$ cat src/rtl/serial_tx_feeder.sv
// serial_tx_feeder: parallel-to-serial feeder with a one-word holding buffer.
// Drives serial_in/shift_enable of a downstream serial-in shift register.
module serial_tx_feeder #(
  parameter int WIDTH     = 4,
  parameter bit MSB_FIRST = 1'b1
) (
  input  logic             clk_i,
  input  logic             reset_n_i,
  input  logic             in_valid_i,
  input  logic [WIDTH-1:0] in_data_i,
  output logic             in_ready_o,
  input  logic             pause_i,
  output logic             serial_out_o,
  output logic             shift_enable_o,
  output logic             word_done_o,
  output logic             busy_o
);
  // state | meaning
  // IDLE  | shifter empty; moves to SHIFT as soon as hold is full
  // SHIFT | shreg holds a word; one bit leaves per unpaused cycle
  localparam int CW = $clog2(WIDTH + 1);
  localparam logic [CW-1:0] CNT_FULL = CW'(WIDTH);
  localparam logic [CW-1:0] CNT_ONE  = CW'(1);

  typedef enum logic {IDLE = 1'b0, SHIFT = 1'b1} state_t;

  state_t           state_q, state_d;
  logic [WIDTH-1:0] hold_data_q, hold_data_d;
  logic             hold_full_q, hold_full_d;
  logic [WIDTH-1:0] shreg_q, shreg_d;
  logic [CW-1:0]    bit_cnt_q, bit_cnt_d;
  logic             advance, last_bit, load, push;

  assign advance  = (state_q == SHIFT) && !pause_i;
  assign last_bit = advance && (bit_cnt_q == CNT_ONE);
  // hold drains on the IDLE->SHIFT transfer (even while paused) or on the last bit
  assign load     = hold_full_q && ((state_q == IDLE) || last_bit);
  assign push     = in_valid_i && !hold_full_q;

  always_ff @(posedge clk_i or negedge reset_n_i) begin
    if (!reset_n_i) begin
      state_q     <= IDLE;
      hold_data_q <= '0;
      hold_full_q <= 1'b0;
      shreg_q     <= '0;
      bit_cnt_q   <= '0;
    end else begin
      state_q     <= state_d;
      hold_data_q <= hold_data_d;
      hold_full_q <= hold_full_d;
      shreg_q     <= shreg_d;
      bit_cnt_q   <= bit_cnt_d;
    end
  end

  always_comb begin
    state_d = state_q;
    case (state_q)
      IDLE:    if (hold_full_q) state_d = SHIFT;
      SHIFT:   if (last_bit && !hold_full_q) state_d = IDLE;
      default: state_d = IDLE;
    endcase
  end

  always_comb begin
    hold_data_d = hold_data_q;
    hold_full_d = hold_full_q;
    shreg_d     = shreg_q;
    bit_cnt_d   = bit_cnt_q;
    if (load) begin
      shreg_d     = hold_data_q;
      bit_cnt_d   = CNT_FULL;
      hold_full_d = 1'b0;
    end else if (advance) begin
      shreg_d   = MSB_FIRST ? {shreg_q[WIDTH-2:0], 1'b0} : {1'b0, shreg_q[WIDTH-1:1]};
      bit_cnt_d = bit_cnt_q - CNT_ONE;
    end
    // push and load are exclusive: push needs hold empty, load needs it full
    if (push) begin
      hold_data_d = in_data_i;
      hold_full_d = 1'b1;
    end
  end

  always_comb begin
    serial_out_o = 1'b0;
    if (state_q == SHIFT) serial_out_o = MSB_FIRST ? shreg_q[WIDTH-1] : shreg_q[0];
    shift_enable_o = advance;
    word_done_o    = last_bit;
    busy_o         = (state_q == SHIFT) || hold_full_q;
    in_ready_o     = !hold_full_q;
  end

endmodule

$ cat config.mk
export PLATFORM = asap7
export DESIGN_NAME = serial_tx_feeder
export DESIGN_NICKNAME = d
export VERILOG_FILES = /design/src/rtl/serial_tx_feeder.sv
export SDC_FILE = /design/constraint.sdc
export NUM_CORES = 1
export LEC_CHECK = 0
export BUFFER_PORTS_ARGS = -buffer_cell BUFx2_ASAP7_75t_R
export CAP_MARGIN = 40
export CORE_UTILIZATION = 58
export CORNER = WC
export CTS_CLUSTER_SIZE = 14
export DETAILED_ROUTE_END_ITERATION = 7
export PLACE_DENSITY = 0.87
export SETUP_SLACK_MARGIN = 2.0
export SLEW_MARGIN = 10
export SYNTH_ARGS = -nofsm -noshare
export SYNTH_HDL_FRONTEND = slang
export SYNTH_SLANG_ARGS = --single-unit
$ cat constraint.sdc
# times in ps, capacitances in fF
create_clock -name clk_i -period 470 [get_ports clk_i]
set_input_delay 47 -clock clk_i [delete_from_list [all_inputs] [get_ports clk_i]]
set_output_delay 47 -clock clk_i [all_outputs]
set_load 5 [all_outputs]
==> metrics.txt, run 1 <==
result of the run finished clean; gate count of the mapped netlist 60; drt initial violations 16; Setup TNS Final 0 ps; H-tree depth 1; total CTS buffers 3; RSZ-0062 raised after global routing no; power per standard cell area 9763 mW/mm2; average cell area after synthesis 0.1635 um2; CP Class reg -> out; xor/xnor share of the synthesized area 3.269%; HPWL reported at the end of detailed placement 112.5 um; overall global routing resource usage 5.833%; worst IR drop on VDD 2.630 mV; number of buffers on the longest clock path 2; layout net count 96; path type of the worst min-delay path in -> async; Worst Skew 5.137 ps; area taken by flip-flops and latches 4.928 um2; register bit count reported by yosys 13; die outline area 37.37 um2; leakage power 107.7 nW; floorplan die width 6.113 um; cell with the biggest individual delay on the critical path DFFASRHQNx1_ASAP7_75t_R; last weighted congestion value of the routability-driven placer 0.5041; Post-CTS Setup Inserts 0; effective utilization at floorplan 64.09%; fraction of the mapped netlist area in compound gates 27.34%; Tightest Pin Transition 132.9 ps; Detailed Route WL 152 um; DP Cell Count 110; biggest area consumer among synthesized cells DFFASRHQNx1_ASAP7_75t_R; number of rows in the core area 14; fmax 2.462 GHz; fraction of the mapped netlist area in simple logic gates 13.67%; crit path cell chain NOR2x2, AND4x2, BUFx2; filler-free cell count of the finished design 115; highest fanout seen on the critical path 9; clock-pin transition on the worst setup and hold timing paths 37 ps; CP Capture Type output port; Synth area leaders DFFASRHQNx1_ASAP7_75t_R 50%, OA21x2_ASAP7_75t_R 9.4%, AOI211x1_ASAP7_75t_R 7.1%, NAND2x1_ASAP7_75t_R 6.2%, AO21x2_ASAP7_75t_R 5.2%; Std-Cell Core Area 15.31 um2; IO buf count 12; warning count from the yosys run 1; y dimension of the die 6.113 um; vias after detailed routing 646; number of max-cap violations 0; clock latency of the later-clocked register in the worst-skew pair 62 ps; diode insertion count for antenna repair 0; sinks on the clock net 13; wire length of the first global-routing pass 264 um; type of origin of the critical path flop; I/O pin cnt 13; netlist area before placement 9.812 um2; number of global-route vias before repair 613; count of antenna-violating nets left after detailed routing 0; proportion of layout cells with a drive suffix above 1 43.68%; Post-route DRC 0; required arrival time at the worst endpoint 423 ps; pin count of the biggest net entering global routing 14; Layout area overhead 23.63%; normalized max-slew margin 58.48%; Final Hold Fails 0; router iterations before antenna repair 2; CTS tree built; part of the Yosys area used for sequential elements 50.22%; Via density 5.617; Final setup viols 0; Period Utilization, post-route 86.43%; adder-cell share of the synthesized area 0%; largest family of logic cells by synthesized area compound AO/OA/AOI/OAI gates; count of distinct cell types in the synthesized netlist 19; footprint of the multi-input gates 4.345 um2; longest individual stage delay on the worst path 138 ps; Crit path arrival time 359 ps; Yosys top cell area share 50.22%; Wirelength per Cell 1.322 um; post-layout min period 406.2 ps; global-route congestion overflow total 0; Clk Tree Root Cell BUFx2_ASAP7_75t_R; Max Slew Vio Count 0; hold slack 7.838 ps; number of filler cells placed in the layout 81
power breakdown:
group / internal [mW] / switching (mW)
sequential: 0.0433 / 0.0128
clock: 0.00671 / 0.00808
combinational: 0.0262 / 0.0213
total: 0.0762 / 0.0421
sequential cells by signal (all words and copies together) (netlist names):
register	count
hold_data_q	4
hold_full_q	1
state_q	1
shreg_q	4
bit_cnt_q	3
cells in the mapped netlist:
| master | n |
|---|---|
| OA21x2_ASAP7_75t_R | 9 |
| AND3x1_ASAP7_75t_R | 1 |
| NOR2x1_ASAP7_75t_R | 2 |
| BUFx4f_ASAP7_75t_R | 1 |
| NOR2x2_ASAP7_75t_R | 1 |
| DFFASRHQNx1_ASAP7_75t_R | 13 |
| NAND2x1_ASAP7_75t_R | 7 |
| INVx2_ASAP7_75t_R | 1 |
| BUFx6f_ASAP7_75t_R | 1 |
| TIEHIx1_ASAP7_75t_R | 1 |
| AOI21x1_ASAP7_75t_R | 4 |
| AOI211x1_ASAP7_75t_R | 4 |
| AND2x2_ASAP7_75t_R | 1 |
| INVx1_ASAP7_75t_R | 4 |
| OR4x2_ASAP7_75t_R | 1 |
| AO21x2_ASAP7_75t_R | 5 |
| AND4x2_ASAP7_75t_R | 1 |
| XNOR2x2_ASAP7_75t_R | 2 |
| AO21x1_ASAP7_75t_R | 1 |
area by class of cell:
| cell class | instances | area share (%) |
|---|---|---|
| inverter | 5 | 1.923 |
| timing repair buffer | 13 | 7.812 |
| tie | 13 | 4.687 |
| sequential | 13 | 40.62 |
| tap | 28 | 6.731 |
| clock buffer | 4 | 2.404 |
| multi-input combinational | 39 | 35.82 |
final timing paths:
kind,start,end,slack (ps),cells past startpoint
min,reset_n_i,hold_data_q[0]$_DFFE_PN0P_,8,2
min reg2reg,hold_data_q[3]$_DFFE_PN0P_,hold_data_q[3]$_DFFE_PN0P_,105,2
max in group asynchronous,reset_n_i,shreg_q[3]$_DFFE_PN0P_,432,2
max,state_q$_DFF_PN0_,word_done_o,64,3
max reg2reg,state_q$_DFF_PN0_,bit_cnt_q[2]$_DFFE_PN0P_,118,4
min in group clk_i,in_data_i[1],hold_data_q[1]$_DFFE_PN0P_,14,2
logic make-up (layout without fill, tap and decap cells):
logic type / after synthesis / after routing
buffers and inverters: 7 / 22
flip-flops: 13 / 13
AO/OA/AOI/OAI: 23 / 23
XOR/XNOR: 2 / 2
AND/OR/NAND/NOR: 14 / 14
other: 1 / 13
per-layer routing:
layer / vias to the layer above / wire (um) / global-route usage, %
M1: 244 / - / -
M2: 359 / 56 / 12.68
M3: 35 / 76 / 10.52
M4: 8 / 16 / 3.660
M5: 0 / 3 / 2.184
M6: 0 / 0 / 0
M7: - / 0 / 0
worst max-delay path, delay by kind of cell, from the launching register on:
kind,cells,cell delay (ps)
flops,1,138
simple gates,2,116
buf+inv,1,43
per-stage QoR:
step           setup WS [ps]  total power [mW]  utilization (%)  cell area [um2]
6_report               63.80            0.1184            79.24            12.13
3_5_place_dp           121.2            0.1039            76.86            11.77
2_1_floorplan          132.7           0.09846                -            10.34
3_3_place_gp           130.5            0.1032            76.86            11.77
4_1_cts                63.24            0.1184            79.24            12.13
5_1_grt                50.79            0.1230            79.24            12.13
cells in the final DEF, fill, tap and decap left out:
cell type                 n
XNOR2x2_ASAP7_75t_R       2
OA21x2_ASAP7_75t_R        9
AO21x1_ASAP7_75t_R        1
NAND2x1_ASAP7_75t_R       7
AND4x2_ASAP7_75t_R        1
AND3x1_ASAP7_75t_R        1
NOR2x1_ASAP7_75t_R        2
INVx2_ASAP7_75t_R         1
INVx1_ASAP7_75t_R         4
DFFASRHQNx1_ASAP7_75t_R  13
AOI21x1_ASAP7_75t_R       4
OR4x2_ASAP7_75t_R         1
AO21x2_ASAP7_75t_R        5
TIEHIx1_ASAP7_75t_R      13
AND2x2_ASAP7_75t_R        1
NOR2x2_ASAP7_75t_R        1
BUFx2_ASAP7_75t_R        17
AOI211x1_ASAP7_75t_R      4
timing repair:
action / CTS / global route
hold buffers: 1 / 0
endpoints found under the hold margin: 13 / 0
gates resized for setup: 0 / 0
setup endpoints to repair: 0 / 0
Power figures use the tool's default switching activity.
==> run 2: changes to the inputs <==
GPL_TIMING_DRIVEN = 0   (was default)
==> metrics.txt, run 2 (synthesis gave the netlist of run 1 again) <==
result of the run finished clean; Critical Path Source state_q$_DFF_PN0_; Post-route DRC 0; Via density 5.427; overall global routing resource usage 6.164%; number of rows in the core area 14; Wirelength per Cell 1.368 um; power per standard cell area 9779 mW/mm2; Max Slew Vio Count 0; Setup TNS Final 0 ps; Layout area overhead 26.30%; filler-free cell count of the finished design 117; registers with the most flip-flops hold_data_q (4), shreg_q (4), bit_cnt_q (3); Worst Setup Slack post-DPL 137.4 ps; worst IR drop on VDD 2.838 mV; Period Utilization, post-route 82.88%; HPWL reported at the end of detailed placement 122.5 um; hold slack 6.226 ps; proportion of layout cells with a drive suffix above 1 44.94%; CTS tree built; Final Hold Fails 0; CP Capture Type output port; clock-pin transition on the worst setup and hold timing paths 38 ps; last weighted congestion value of the routability-driven placer 0.4977; post-layout min period 389.5 ps; worst reg-to-reg setup slack 134 ps; pin count of the biggest net entering global routing 14; IO buf count 12; highest fanout seen on the critical path 9; post-route standard cell area excluding fillers 12.39 um2; DP Cell Count 112; wire length on M2 49 um; Std-Cell Core Area 15.31 um2; Worst Skew 6.267 ps; CP Class reg -> out; post-layout worst setup margin 80.49 ps; y dimension of the die 6.113 um; router iterations before antenna repair 2; global-route congestion overflow total 0; length in cells of the worst reg-to-reg path 3; highest-count cells in the layout ignoring fill and taps 17 x BUFx2_ASAP7_75t_R, 13 x DFFASRHQNx1_ASAP7_75t_R, 13 x TIEHIx1_ASAP7_75t_R; I/O pin cnt 13; path type of the worst min-delay path in -> async; floorplan die width 6.113 um; normalized max-slew margin 66.25%; M3 layer wire length in the routed design 84 um; wire length of the first global-routing pass 284 um; effective utilization at floorplan 64.09%; required arrival time at the worst endpoint 423 ps; drt initial violations 24; Tightest Pin Transition 108.0 ps; number of buffers on the longest clock path 2; post_cts resized 0; post-place instance area 12.03 um2; sinks on the clock net 13; most common cell after layout, fill and taps aside BUFx2_ASAP7_75t_R; GRT M3 Usage 12.77%; layout net count 98; diode insertion count for antenna repair 0; utilization after layout 80.95%; die outline area 37.37 um2; total CTS buffers 3; global-route M2 utilization 12.04%; type of origin of the critical path flop; sum of internal, switching and leakage power 0.1212 mW; count of antenna-violating nets left after detailed routing 0; Final setup viols 0; global routing's busiest layer M3; vias after detailed routing 635; fmax 2.567 GHz; number of global-route vias before repair 648; Detailed Route WL 160 um; Crit path arrival time 343 ps; Setup crit end word_done_o; worst reg2reg path endpoint shreg_q[2]$_DFFE_PN0P_; clock latency of the later-clocked register in the worst-skew pair 61 ps; number of max-cap violations 0; Critical R2R Launch bit_cnt_q[0]$_DFFE_PN0P_; Detail Route M4 WL 19 um; GR Util M4 3.306%; leakage power 117.4 nW; Clk Tree Root Cell BUFx2_ASAP7_75t_R; RSZ-0062 raised after global routing no; H-tree depth 1
run 2: cell types whose count changed in the layout (fill, tap and decap cells not counted), sizes merged:
cell | before | now
BUF | 17 | 19
run 2: worst min path at each step:
stage	startpoint	endpoint	depth (start not counted)
finish	reset_n_i	hold_data_q[0]$_DFFE_PN0P_	2
global route	reset_n_i	hold_data_q[0]$_DFFE_PN0P_	2
CTS	reset_n_i	hold_data_q[0]$_DFFE_PN0P_	2
detailed placement	reset_n_i	hold_data_q[0]$_DFFE_PN0P_	1
global placement	reset_n_i	bit_cnt_q[0]$_DFFE_PN0P_	1
floorplan	reset_n_i	bit_cnt_q[0]$_DFFE_PN0P_	0
run 2: power breakdown:
group,switching (mW),internal (mW)
Combinational,0.0244,0.0282
Sequential,0.0105,0.0433
Clock,0.00798,0.00671
run 2: layout make-up:
type                       count  area (um2)
sequential                    13       4.928
multi-input combinational     39       4.345
fill                          80       2.916
timing repair buffer          13      0.9477
tap                           28      0.8165
tie                           13      0.5686
clock buffer                   4      0.2916
buffer                         2      0.2624
inverter                       5      0.2333
run 2: metal layers:
| layer | vias to the layer above | part of all wire, % |
|---|---|---|
| M3 | 34 | 53 |
| M1 | 248 | - |
| M5 | 0 | 4.4 |
| M6 | 0 | 0 |
| M2 | 344 | 31 |
| M7 | - | 0 |
| M4 | 9 | 12 |
run 2: worst max-delay path, stage by stage (launching register included):
cell                     delay, ps
DFFASRHQNx1_ASAP7_75t_R         96
BUFx4f_ASAP7_75t_R              44
NOR2x2_ASAP7_75t_R              41
AND4x2_ASAP7_75t_R              58
BUFx2_ASAP7_75t_R               43
run 2: repair_timing:
action                                 in CTS  in global routing
endpoints found under the hold margin      13                  0
setup buffers                               0                  0
hold buffers                                1                  0
==> run 3: changes to the inputs <==
ABC_AREA = 1   (was default)
CORE_UTILIZATION = 49   (was 58)
PLACE_DENSITY = 0.79   (was 0.87)
clock period = 350 ps   (was 470 ps; I/O delays follow)
==> metrics.txt, run 3 <==
result of the run finished clean; wire length on M2 60 um; part of the Yosys area used for sequential elements 46.75%; Period Utilization, post-route 98.16%; number of buffers on the longest clock path 2; power per standard cell area 11320 mW/mm2; registers with the most flip-flops hold_data_q (4), shreg_q (4), bit_cnt_q (3); worst reg-to-reg setup slack 6 ps; Final Hold Fails 0; number of global-route vias before repair 738; layout net count 125; type of origin of the critical path flop; wire length of the first global-routing pass 294 um; Layout area overhead 35.27%; count of antenna-violating nets left after detailed routing 0; Via density 5.014; effective utilization at floorplan 53.16%; post-layout min period 343.6 ps; RSZ-0062 raised after global routing yes; Synth area leaders DFFASRHQNx1_ASAP7_75t_R 47%, NAND2x1_ASAP7_75t_R 10%, OAI21x1_ASAP7_75t_R 8.9%, INVx1_ASAP7_75t_R 5.4%, AO21x1_ASAP7_75t_R 5.0%; normalized max-slew margin 73.15%; adder-cell share of the synthesized area 0%; fraction of the mapped netlist area in compound gates 17.01%; router iterations before antenna repair 2; post-route standard cell area excluding fillers 14.26 um2; Max Slew Vio Count 0; number of rows in the core area 16; path type of the worst min-delay path in -> async; clock latency of the later-clocked register in the worst-skew pair 61 ps; fraction of synthesis flops using an asynchronous set or reset pin 100.0%; xor/xnor share of the synthesized area 1.521%; post-place instance area 12.90 um2; Clk Tree Root Cell BUFx2_ASAP7_75t_R; M3 layer wire length in the routed design 89 um; gate count of the mapped netlist 75; CP Class reg -> reg; largest family of logic cells by synthesized area simple AND/OR/NAND/NOR gates; Detail Route M4 WL 12 um; most frequent cells after synthesis 13 x DFFASRHQNx1_ASAP7_75t_R, 13 x INVx1_ASAP7_75t_R, 12 x NAND2x1_ASAP7_75t_R; proportion of layout cells with a drive suffix above 1 33.62%; total CTS buffers 3; Crit path arrival time 374 ps; global-route congestion overflow total 0; sinks on the clock net 13; leakage power 144.5 nW; highest-count cells in the layout ignoring fill and taps 26 x BUFx2_ASAP7_75t_R, 13 x INVx1_ASAP7_75t_R, 13 x DFFASRHQNx1_ASAP7_75t_R, 13 x TIEHIx1_ASAP7_75t_R, 11 x NAND2x1_ASAP7_75t_R; highest fanout seen on the critical path 6; area taken by flip-flops and latches 4.928 um2; biggest area consumer among synthesized cells DFFASRHQNx1_ASAP7_75t_R; Final setup viols 0; HPWL reported at the end of detailed placement 133.4 um; overall global routing resource usage 5.479%; die outline area 44.06 um2; utilization after layout 71.91%; CTS tree built; Std-Cell Core Area 19.83 um2; Tightest Pin Transition 85.91 ps; netlist area before placement 10.54 um2; IO buf count 12; register bit count reported by yosys 13; worst IR drop on VDD 4.505 mV; diode insertion count for antenna repair 0; Worst Skew 4.897 ps; number of filler cells placed in the layout 93; fraction of the mapped netlist area in simple logic gates 25.73%; Main synth FF type DFFASRHQNx1_ASAP7_75t_R; last weighted congestion value of the routability-driven placer 0.4621; most common cell after layout, fill and taps aside BUFx2_ASAP7_75t_R; footprint of the multi-input gates 4.724 um2; CP Capture Type flop; count of distinct cell types in the synthesized netlist 19; warning count from the yosys run 1; pin count of the biggest net entering global routing 14; Detailed Route WL 176 um; Wirelength per Cell 1.189 um; floorplan die width 6.638 um; number of max-cap violations 0; required arrival time at the worst endpoint 380 ps; fmax 2.911 GHz; clock-pin transition on the worst setup and hold timing paths 36 ps; Yosys top cell area share 46.75%; average cell area after synthesis 0.1405 um2; vias after detailed routing 742; H-tree depth 1; y dimension of the die 6.638 um; Post-route DRC 0; I/O pin cnt 13; drt initial violations 6
-- run 3: changes by cell type after synthesis, moves of 4 or more --
cell                  previous run  this run
OAI21x1_ASAP7_75t_R              0         8
AO21x2_ASAP7_75t_R               5         0
AOI211x1_ASAP7_75t_R             4         0
OA21x2_ASAP7_75t_R               9         1
AND3x1_ASAP7_75t_R               1         5
INVx1_ASAP7_75t_R                4        13
NAND2x1_ASAP7_75t_R              7        12
AO21x1_ASAP7_75t_R               1         6
-- run 3: critical path, cell delays in order, from the launching register on --
cell,delay [ps]
DFFASRHQNx1_ASAP7_75t_R,92
BUFx12_ASAP7_75t_R,41
NOR2x2_ASAP7_75t_R,21
NAND2x2_ASAP7_75t_R,25
OAI21x1_ASAP7_75t_R,33
AOI21x1_ASAP7_75t_R,52
INVx1_ASAP7_75t_R,27
OAI21x1_ASAP7_75t_R,20
-- run 3: final timing paths --
path,from,to,depth (start not counted)
max,state_q$_DFF_PN0_,shreg_q[0]$_DFFE_PN0P_,7
min,reset_n_i,shreg_q[3]$_DFFE_PN0P_,3
max reg2reg,state_q$_DFF_PN0_,shreg_q[0]$_DFFE_PN0P_,7
min reg2reg,shreg_q[0]$_DFFE_PN0P_,shreg_q[0]$_DFFE_PN0P_,1
max in group asynchronous,reset_n_i,hold_full_q$_DFFE_PN0P_,3
min in group clk_i,in_data_i[0],hold_data_q[0]$_DFFE_PN0P_,3
-- run 3: kinds of logic (layout without fill, tap and decap cells) --
family                    count (synthesis)  count (layout)
buffers and inverters                    15              44
DFF                                      13              13
xor gates and xnor gates                  1               1
and+or+nand+nor                          28              28
other                                     1              13
AOI/OAI and AO/OA                        17              17
-- run 3: routing by layer --
metal  vias to the layer above  part of all wire (%)  track usage, %
M7                           -                     0               0
M6                           0                     0               0
M5                           0                   7.4           3.614
M4                          14                   6.8           1.667
M3                          37                    51           11.30
M2                         389                    34           10.38
M1                         302                     -               -
-- run 3: power breakdown --
part           switching [mW]  leakage, nW  internal (mW)  total, mW
Clock                  0.0107         3.77        0.00901     0.0197
Combinational          0.0469          110         0.0361     0.0831
Sequential            0.00705         30.4         0.0515     0.0586
-- run 3: repair_timing --
item / CTS / global route
pin swaps: 1 / 6
setup buffers: 5 / 6
endpoints found under the hold margin: 13 / 0
hold buffers: 2 / 0
gates resized for setup: 0 / 2
endpoints found under the setup margin: 6 / 7
-- run 3: area by class of cell --
| class | instances | area share [%] |
|---|---|---|
| sequential | 13 | 34.56 |
| multi-input combinational | 46 | 33.13 |
| timing repair buffer | 25 | 13.60 |
| tap | 32 | 6.544 |
| inverter | 13 | 3.988 |
| tie | 13 | 3.988 |
| buffer | 2 | 2.147 |
| clock buffer | 4 | 2.045 |
-- run 3: through the flow --
stage          setup WS, ps  total power [mW]  setup TNS [ps]  instances  hold slack [ps]
6_report              6.427            0.1615               0        148            17.50
3_5_place_dp         -8.828            0.1339          -29.14        131            49.69
5_1_grt              -4.135            0.1682          -12.06        148            16.79
3_3_place_gp         -5.540            0.1326          -20.24        131            48.66
2_1_floorplan        -4.210            0.1225          -14.01         87            6.752
4_1_cts               4.928            0.1561               0        142            19.56
